`src/rtl/sat_counter.sv`:
```
// Saturating up-counter with synchronous clear (clear wins over increment).
// Latency: count reflects inc/clr one cycle after they are sampled.
// Backpressure: none; holds at all-ones instead of wrapping.
//
// Ports: clk, rst_n (synchronous, active-high), inc, clr, count[WIDTH-1:0].
module sat_counter #(
    parameter int WIDTH = 16
) (
    input  logic             clk,
    input  logic             rst_n,
    input  logic             inc,
    input  logic             clr,
    output logic [WIDTH-1:0] count
);

    always_ff @(posedge clk) begin
        if (rst_n) begin
            count <= '0;
        end else if (clr) begin
            count <= '0;
        end else if (inc && (count != '1)) begin
            count <= count + WIDTH'(1);
        end
    end

endmodule

```
`config.mk`:
```
export PLATFORM = ihp-sg13g2
export DESIGN_NAME = sat_counter
export DESIGN_NICKNAME = d
export VERILOG_FILES = /design/src/rtl/sat_counter.sv
export SDC_FILE = /design/constraint.sdc
export NUM_CORES = 1
export LEC_CHECK = 0
export ABC_CLOCK_PERIOD_IN_PS = 2600
export BUFFER_PORTS_ARGS = -buffer_cell sg13g2_buf_2
export CORE_MARGIN = 20
export CORE_UTILIZATION = 35
export DETAILED_ROUTE_END_ITERATION = 8
export SLEW_MARGIN = 20
export SYNTH_ARGS = -nofsm -noshare
export SYNTH_HDL_FRONTEND = slang
export SYNTH_SLANG_ARGS = --single-unit
```
`constraint.sdc`:
```
create_clock -name clk -period 2.6 [get_ports clk]
set_clock_uncertainty 0.1 [all_clocks]
set_input_delay 0.39 -clock clk [delete_from_list [all_inputs] [get_ports clk]]
set_output_delay 0.39 -clock clk [all_outputs]
set_load 0.05 [all_outputs]
```
==> results of run 1 <==
cell usage in the layout, fill, tap and decap left out, drive strengths merged, types with 4 or more instances in the layout:
cell type	count
tiehi	16
dfrbpq	16
inv	4
nor2	13
nand4	6
o21ai	11
a21oi	9
buf	25
nor3	5
nand2	5
worst max path at each step:
stage                     startpoint                      to  cells after the start
3_3_place_gp                     inc  count[10]$_SDFFE_PP0P_                      5
5_1_grt        count[3]$_SDFFE_PP0P_   count[3]$_SDFFE_PP0P_                      4
2_1_floorplan  count[6]$_SDFFE_PP0P_  count[10]$_SDFFE_PP0P_                      4
4_1_cts        count[3]$_SDFFE_PP0P_   count[3]$_SDFFE_PP0P_                      4
6_report       count[3]$_SDFFE_PP0P_  count[10]$_SDFFE_PP0P_                      4
3_5_place_dp                     inc  count[10]$_SDFFE_PP0P_                      5
power by group through the flow:
| stage | logic, mW | clock network (mW) | registers, mW |
|---|---|---|---|
| 3_5_place_dp | 0.0112 | 0 | 0.338 |
| 5_1_grt | 0.0129 | 0.107 | 0.333 |
| 2_1_floorplan | 0.00547 | 0 | 0.340 |
| 6_report | 0.0113 | 0.0895 | 0.334 |
| 3_3_place_gp | 0.0112 | 0 | 0.338 |
| 4_1_cts | 0.0113 | 0.0967 | 0.333 |
metrics by stage:
step           std cells  power [mW]  instance area, um2
2_1_floorplan        108       0.345                1640
3_3_place_gp         127       0.349                1810
3_5_place_dp         127       0.349                1810
4_1_cts              132       0.441                1860
5_1_grt              132       0.453                1860
6_report             132       0.434                1860
metal layers:
layer	up-vias	wire (um)	global-route usage	part of all wire
Metal5	-	0	0	0
Metal4	0	16	0	0.0055
Metal3	8	1290	0.0645	0.44
Metal2	333	1620	0.101	0.55
Metal1	418	-	-	-
Yosys cell counts:
cell type	instances	area, um2
a21oi_1	9	81.6
a221oi_1	2	29.0
and3_1	2	25.4
and4_1	1	14.5
buf_1	1	7.26
dfrbpq_1	16	784
inv_1	4	21.8
mux2_1	1	18.1
nand2_1	5	36.3
nand2b_1	1	9.07
nand3_1	2	18.1
nand3b_1	2	25.4
nand4_1	6	65.3
nor2_1	13	94.3
nor2b_1	2	18.1
nor2b_2	1	12.7
nor3_1	5	45.4
nor4_2	2	43.5
o21ai_1	11	99.8
or2_1	1	9.07
or3_1	3	38.1
or4_1	2	29.0
tiehi	1	7.26
cells by family (layout without fill, tap and decap cells):
logic type      Yosys count  count (layout)
compound gates           22              22
buf+inv                   5              29
flops                    16              16
mux                       1               1
other cells               1              16
simple gates             48              48
worst min-delay path, delay by kind of cell, from the launching register on:
family | cells | cell delay [ns]
DFF | 1 | 0.20
AOI/OAI and AO/OA | 1 | 0.05
and+or+nand+nor | 1 | 0.04
area by class of cell:
type                            instances  area, um2  share of cell area
Clock buffer                            5       45.4              0.0244
Inverter                                4       21.8              0.0117
Multi-Input combinational cell         71        713               0.383
Sequential cell                        16        784               0.421
Tie cell                               16        116              0.0624
Timing Repair Buffer                   20        180              0.0966
==> flow_summary.toml, run 1 <==
[worst_hold_path]
hp-class = "flip-flop to flip-flop"
min_path_cells = 2
hold_start = "count[5]$_SDFFE_PP0P_"
hold_path_end = "count[5]$_SDFFE_PP0P_"

[pwr]
seqPwrFrac = 0.768
pwr-share-comb = 0.026
powerDensity_mw_per_mm2 = 234
intPower_mw = 0.373
vdd_drop_max_mv = 0.951
swShare = 0.140
leakage_nw = 136
power.switching_mw = 0.0609
clkPwrFrac = 0.206

[placed_design]
post-place-ws_ns = 1.20
routabilityCongestion = 0.489
port_buffers = 19
dp_hpwl_um = 2310

[final_layout]
nFillCells = 250
reg_top3 = "count x16"
area_delta_synth_final_pct = 21.3
layout.nets = 138
regMostFlops = "count"
diodes = 0
largest_reg_flops = 16
drive_above_1_share = 0.205
final_core_util = 0.468

[route]
vias_per_cell = 5.75
drt_first_pass_iters = 4
totalWireLength_um = 2930
num_vias = 759
drtIter0Drc = 53
wl_per_cell_um = 22.2
drtAntennaViolNets = 0
drc = 0

[timing]
fmax_mhz = 753
max_slew_margin = 0.866
whs_ns = 0.222
fin_crit_sh = 0.511
final_max_slew_viol_count = 0
setup_tns_ns = 0
setup_ws_ns = 1.27
worst_slew_pin_slew_ns = 0.335
min_period_ns = 1.33
rsz0062_at_grt = "no"
hold_violations = 0
drv_fanout = 0
finalSetupViolCount = 0

[logic_synthesis]
synthXorXnorAreaFrac = 0
avgSynthCellArea_um2 = 16.5
synth_cells = 93
ys_seq_area_frac = 0.511
synthMuxAreaShare = 0.0118
synthSimpleGateAreaFrac = 0.316
yosysUniqueCellTypes = 23
synth_comb_area_leader = "simple AND/OR/NAND/NOR gates"
synth_area_mm2 = 0.00153
synth-compound-area-share = 0.137
yosysWarnings = 1
ys_seq_elements = 16

[critical_path]
critPathArrivalTime_ns = 1.30
timing.rr.start = "count[3]$_SDFFE_PP0P_"
r2r_cells = 4
criticalPathCategory = "flip-flop to flip-flop"
critPathSlowestCell = "nand4_1"
r2r-end = "count[10]$_SDFFE_PP0P_"
cp_cell_sequence = "nand4_1 -> nor3_1 -> nor2b_2 -> mux2_1"
crit_family = "simple AND/OR/NAND/NOR gates"
ff2ff_setup_slack_ns = 1.27
critPathCaptureType = "flip-flop"
cp_max_fo = 6
cp-start-kind = "flip-flop"
slowest_delay_ns = 0.33
crit_required_ns = 2.57
worst-path-buf-inv = 0

[clocking]
post-cts-setup-buffer-count = 0
clk_pin_slew_ns = 0.05
insertion_delay_ns = 0.18
clock-sinks = 16
holdBufCountCts = 0
clock_path_buffers = 2
ctsRootBufferMaster = "buf_2"
numCtsBuffers = 5
htree_levels = 2
ctsResizeCount = 0
cts_tree = "built"

[floorplan]
die_w_um = 106
die_area_mm2 = 0.0113
num_tap_cells = 0
top_level_ports = 20
die_y_um = 106
fp-row-count = 16
core_area_mm2 = 0.00398
start_util = 0.385

[grt]
grt_util_all_layers = 0.0402
grt_pass1_vias = 789
grt_antenna_before_repair = 0
grt_start_max_net_pins = 9
overflow = 0
grt_first_pass_wirelength_um = 4680

[run_status]
outcome = "finished clean"

[run]
cap_violations = 0
(Power assumes the default switching activity.)
==> run 2, diff against run 1 <==
Settings changed: ABC_AREA from default to 1, ABC_CLOCK_PERIOD_IN_PS 2600 to 1140.
Clock period 2.6 ns to 1.14 ns, I/O delays scaled along.
==> flow_summary.toml, run 2 <==
[critical_path]
cp-start-kind = "flip-flop"
slowest_delay_ns = 0.20
critPathArrivalTime_ns = 1.52
critPathCaptureType = "flip-flop"
cp_common_cell = "nor3_2"
r2r_cells = 12
cp_cell_sequence = "nand2_2 -> nor3_2 -> nand4_1 -> nor3_2 -> nand3_1 -> nor3_2 -> nand3_1 -> buf_4 -> nand2_2 -> buf_1 -> nor2b_2 -> nor3_2"
ff2ff_setup_slack_ns = -0.40
crit_required_ns = 1.12
cp_max_fo = 8
critPathSlowestCell = "dfrbpq_2"
timing.rr.start = "count[1]$_SDFFE_PP0P_"
criticalPathCategory = "flip-flop to flip-flop"
r2r-end = "count[13]$_SDFFE_PP0P_"

[route]
drc = 0
drtAntennaViolNets = 0
num_vias = 843
totalWireLength_um = 3180
drtIter0Drc = 44
drt_first_pass_iters = 4
metal4_length_um = 21
vias_per_cell = 4.58
metal2_length_um = 1810
metal3WireLength_um = 1360
top_layer = "Metal4"
wl_per_cell_um = 17.3

[timing]
worst_slew_pin_slew_ns = 0.195
final_max_slew_viol_count = 0
setup_tns_ns = -5.61
rsz0062_at_grt = "yes"
hold_violations = 0
finalSetupViolCount = 16
drv_fanout = 0
min_period_ns = 1.54
max_slew_margin = 0.922
fin_crit_sh = 1.35
whs_ns = 0.129
fmax_mhz = 648
setup_ws_ns = -0.403

[floorplan]
num_tap_cells = 0
top_level_ports = 20
fp-row-count = 17
start_util = 0.378
die_y_um = 109
die_area_mm2 = 0.0119
die_w_um = 109
core_area_mm2 = 0.00441

[worst_hold_path]
min_path_cells = 3
hold_start = "inc"
hold_path_end = "count[4]$_SDFFE_PP0P_"
hp-class = "input port to flip-flop"

[pwr]
seqPwrFrac = 0.720
intPower_mw = 0.884
pwr-share-comb = 0.053
power.switching_mw = 0.176
leakage_nw = 138
vdd_drop_max_mv = 2.36
clkPwrFrac = 0.228
swShare = 0.166
powerDensity_mw_per_mm2 = 468

[logic_synthesis]
yosysWarnings = 1
synth_cells = 113
yosysTopAreaCell = "dfrbpq_1"
synth_area_mm2 = 0.00167
synthXorXnorAreaFrac = 0.0435
synthSimpleGateAreaFrac = 0.312
ys_seq_area_frac = 0.470
synth_comb_area_leader = "simple AND/OR/NAND/NOR gates"
synth.most_common_cell = "nand2_1"
synth-compound-area-share = 0.0793
synth_top_cell_area_share = 0.470
synth.top_cells.by_count = "nand2_1, dfrbpq_1, a21oi_1, inv_1, nand3_1"
ys_seq_elements = 16
avgSynthCellArea_um2 = 14.8
synthFlopType = "dfrbpq_1"
yosysUniqueCellTypes = 20
synthTopCellsByArea = "dfrbpq_1, nand2_1, a21oi_1"
synthMuxAreaShare = 0

[placed_design]
post-place-ws_ns = -0.374
dp_cells = 169
dp_hpwl_um = 2460
routabilityCongestion = 0.515
port_buffers = 19

[clocking]
cts_tree = "built"
clk_pin_slew_ns = 0.06
htree_levels = 2
ctsRootBufferMaster = "buf_2"
holdBufCountCts = 0
clock-sinks = 16
clock_path_buffers = 2
numCtsBuffers = 5
insertion_delay_ns = 0.20

[final_layout]
layout.nets = 188
final_common_cell = "buf_1"
mostFrequentLayoutCells = "buf_1, buf_2, nand2_1"
nFillCells = 285
regMostFlops = "count"
fin_cells = 184
drive_above_1_share = 0.283
area_delta_synth_final_pct = 35.7
multi_input_area_um2 = 782
regArea_um2 = 791
largest_reg_flops = 16
reg_top3 = "count x16"
diodes = 0

[run_status]
outcome = "finished with violations"
violations = "setup timing"

[grt]
grt_antenna_before_repair = 0
grt_pass1_vias = 880
grt_util_all_layers = 0.0389
grt_start_max_net_pins = 9
grt_first_pass_wirelength_um = 5080
overflow = 0

[run]
cap_violations = 0
==> run 2: cell count changes after synthesis, sizes merged, moves of 6 or more <==
cell | previous run | this run
nand2 | 5 | 25
o21ai | 11 | 0
inv | 4 | 14
nand3 | 2 | 12
nor2 | 13 | 7
==> run 2: power by group through the flow <==
stage	Clock, mW	Combinational, mW	Sequential, mW
6_report	0.241	0.0558	0.763
5_1_grt	0.270	0.0627	0.762
4_1_cts	0.247	0.0506	0.763
3_5_place_dp	0	0.0499	0.775
3_3_place_gp	0	0.0495	0.775
2_1_floorplan	0	0.0264	0.783
==> run 2: final cells by class <==
| cell class | count | area share |
|---|---|---|
| timing repair buffer | 52 | 0.192 |
| sequential | 16 | 0.349 |
| clock buffer | 7 | 0.0264 |
| inverter | 14 | 0.0353 |
| multi-input combinational | 79 | 0.345 |
| tie | 16 | 0.0513 |
==> run 2: worst max path at each step <==
stage                     startpoint                     end  cells after the start
2_1_floorplan  count[1]$_SDFFE_PP0P_   count[0]$_SDFFE_PP0P_                     11
3_3_place_gp   count[1]$_SDFFE_PP0P_   count[1]$_SDFFE_PP0P_                     12
3_5_place_dp   count[1]$_SDFFE_PP0P_   count[1]$_SDFFE_PP0P_                     12
4_1_cts        count[1]$_SDFFE_PP0P_   count[1]$_SDFFE_PP0P_                     12
5_1_grt        count[1]$_SDFFE_PP0P_  count[13]$_SDFFE_PP0P_                     12
6_report       count[1]$_SDFFE_PP0P_  count[13]$_SDFFE_PP0P_                     12
==> run 2: repair_timing <==
action	in CTS	in global routing
setup endpoints to repair	16	16
setup buffers	2	6
resized for setup	4	10
pin swaps	2	3
==> run 2: per-layer routing <==
metal | global-route usage | vias to the layer above
Metal1 | - | 502
Metal2 | 0.0952 | 335
Metal3 | 0.0640 | 6
Metal4 | 0 | 0
Metal5 | 0 | -
==> run 2: kinds of logic (layout without fill, tap and decap cells) <==
| logic type | after synthesis | in the layout |
|---|---|---|
| flops | 16 | 16 |
| other cells | 1 | 16 |
| compound gates | 14 | 14 |
| xor+xnor | 5 | 5 |
| buf+inv | 17 | 73 |
| simple gates | 60 | 60 |
==> run 2: metrics by stage <==
| step | power [mW] | cell area, um2 | util |
|---|---|---|---|
| after detailed placement | 0.825 | 2090 | 0.473 |
| after global placement | 0.825 | 2090 | 0.473 |
| after floorplan | 0.809 | 1790 | - |
| after CTS | 1.06 | 2180 | 0.493 |
| after global routing | 1.09 | 2260 | 0.513 |
| final | 1.06 | 2260 | 0.513 |
==> run 2: worst max-delay path: cells and delay by family, from the launching register on <==
family                 cells  cell delay [ns]
DFF                        1             0.20
and+or+nand+nor           10             0.93
buffers and inverters      2             0.22
==> run 3, diff against run 2 <==
Settings changed: ABC_AREA 1 to default.
==> flow_summary.toml, run 3 (synthesized netlist as in run 1, its figures left out) <==
[run_status]
outcome = "finished clean"

[pwr]
power.switching_mw = 0.153
leakage_nw = 124
finalPower_mw = 1.02
clkPwrFrac = 0.223
vdd_drop_max_mv = 3.64
seqPwrFrac = 0.748
pwr-share-comb = 0.030
swShare = 0.150
powerDensity_mw_per_mm2 = 484
intPower_mw = 0.865

[floorplan]
die_w_um = 106
core_area_mm2 = 0.00398
num_tap_cells = 0
die_y_um = 106
top_level_ports = 20
fp-row-count = 16
die_area_mm2 = 0.0113
start_util = 0.385

[grt]
grt_first_pass_wirelength_um = 4920
grt_pass1_vias = 813
grt_antenna_before_repair = 0
overflow = 0
grt_start_max_net_pins = 9
grt_util_all_layers = 0.0415

[timing]
fin_crit_sh = 0.985
drv_fanout = 0
hold_violations = 0
min_period_ns = 1.12
fmax_mhz = 891
finalSetupViolCount = 0
rsz0062_at_grt = "yes"
worst_slew_pin_slew_ns = 0.251
final_max_slew_viol_count = 0
max_slew_margin = 0.900

[route]
drtIter0Drc = 73
vias_per_cell = 5.45
drtAntennaViolNets = 0
wl_per_cell_um = 20.5
num_vias = 861
drc = 0
totalWireLength_um = 3240
drt_first_pass_iters = 4

[final_layout]
final_core_util = 0.529
diodes = 0
reg_top3 = "count x16"
drive_above_1_share = 0.310
nFillCells = 234
multi_input_area_um2 = 733
final_common_cell = "buf_2"
mostFrequentLayoutCells = "buf_2, buf_1, tiehi"
regMostFlops = "count"
regArea_um2 = 809
area_delta_synth_final_pct = 37.2
stdcell_area_mm2 = 0.00210
largest_reg_flops = 16
layout.nets = 163

[clocking]
clk_pin_slew_ns = 0.05
cts_tree = "built"
clock-sinks = 16
insertion_delay_ns = 0.19
htree_levels = 2
ctsRootBufferMaster = "buf_2"
numCtsBuffers = 5
clock_path_buffers = 2

[critical_path]
criticalPathCategory = "flip-flop to flip-flop"
cp_max_fo = 4
cp-start-kind = "flip-flop"
critPathCaptureType = "flip-flop"
crit_required_ns = 1.09
critPathArrivalTime_ns = 1.07

[placed_design]
place_area_mm2 = 0.00191
routabilityCongestion = 0.488
port_buffers = 19
dp_hpwl_um = 2360

[worst_hold_path]
hp-class = "input port to flip-flop"

[run]
cap_violations = 0
run 3: changes by cell type in the layout (fill, tap and decap cells not counted), sizes merged, moves of 5 or more:
cell   change
nand3     -10
inv       -10
buf        -8
nand4      +5
nand2     -20
nor2       +6
a21oi      -5
o21ai     +11
xnor2      -5
run 3: stage by stage:
step                hold slack (ns)  setup slack (ns)  instances  TNS, ns
detailed placement            0.193           -0.0339        137   -0.111
CTS                           0.150           0.00198        145        0
floorplan                     0.190           -0.0889        108   -0.437
global placement              0.190           -0.0156        137  -0.0156
finish                        0.148            0.0171        158        0
global route                  0.148           -0.0594        158   -0.345
run 3: area by class of cell:
cell class                      instances  share of cell area
Multi-Input combinational cell         71               0.349
Clock buffer                            6              0.0250
Inverter                                4              0.0104
Sequential cell                        16               0.385
Tie cell                               16              0.0552
Timing Repair Buffer                   45               0.176
run 3: power by group through the flow:
stage	sequential (mW)	combinational [mW]	clock (mW)
finish	0.762	0.0303	0.227
detailed placement	0.774	0.0264	0
global placement	0.774	0.0264	0
CTS	0.762	0.0265	0.233
floorplan	0.778	0.0126	0
global route	0.759	0.0341	0.264
run 3: worst max-delay path, cell delays in order (launching register included):
cell and delay [ns]:
dfrbpq_2 0.20, buf_1 0.10, nand4_1 0.15, nor2_1 0.21, nor2b_2 0.08, a221oi_1 0.16
run 3: worst paths after layout:
path	cells past startpoint	slack, ns	end	startpoint
max	5	0.02	count[11]$_SDFFE_PP0P_	count[9]$_SDFFE_PP0P_
min	4	0.15	count[14]$_SDFFE_PP0P_	clr
min reg2reg	2	0.21	count[5]$_SDFFE_PP0P_	count[5]$_SDFFE_PP0P_
max reg2reg	5	0.02	count[11]$_SDFFE_PP0P_	count[9]$_SDFFE_PP0P_
run 3: layer usage:
| layer | vias up | wire, um | GRT usage |
|---|---|---|---|
| Metal4 | 0 | 95 | 0 |
| Metal2 | 375 | 1730 | 0.106 |
| Metal3 | 17 | 1420 | 0.0648 |
| Metal1 | 469 | - | - |
| Metal5 | - | 0 | 0 |
run 3: what timing repair did:
action,CTS,global route
resized for setup,3,3
setup endpoints to repair,10,14
setup buffers,2,13
pin swaps,3,10
hold buffers,0,0
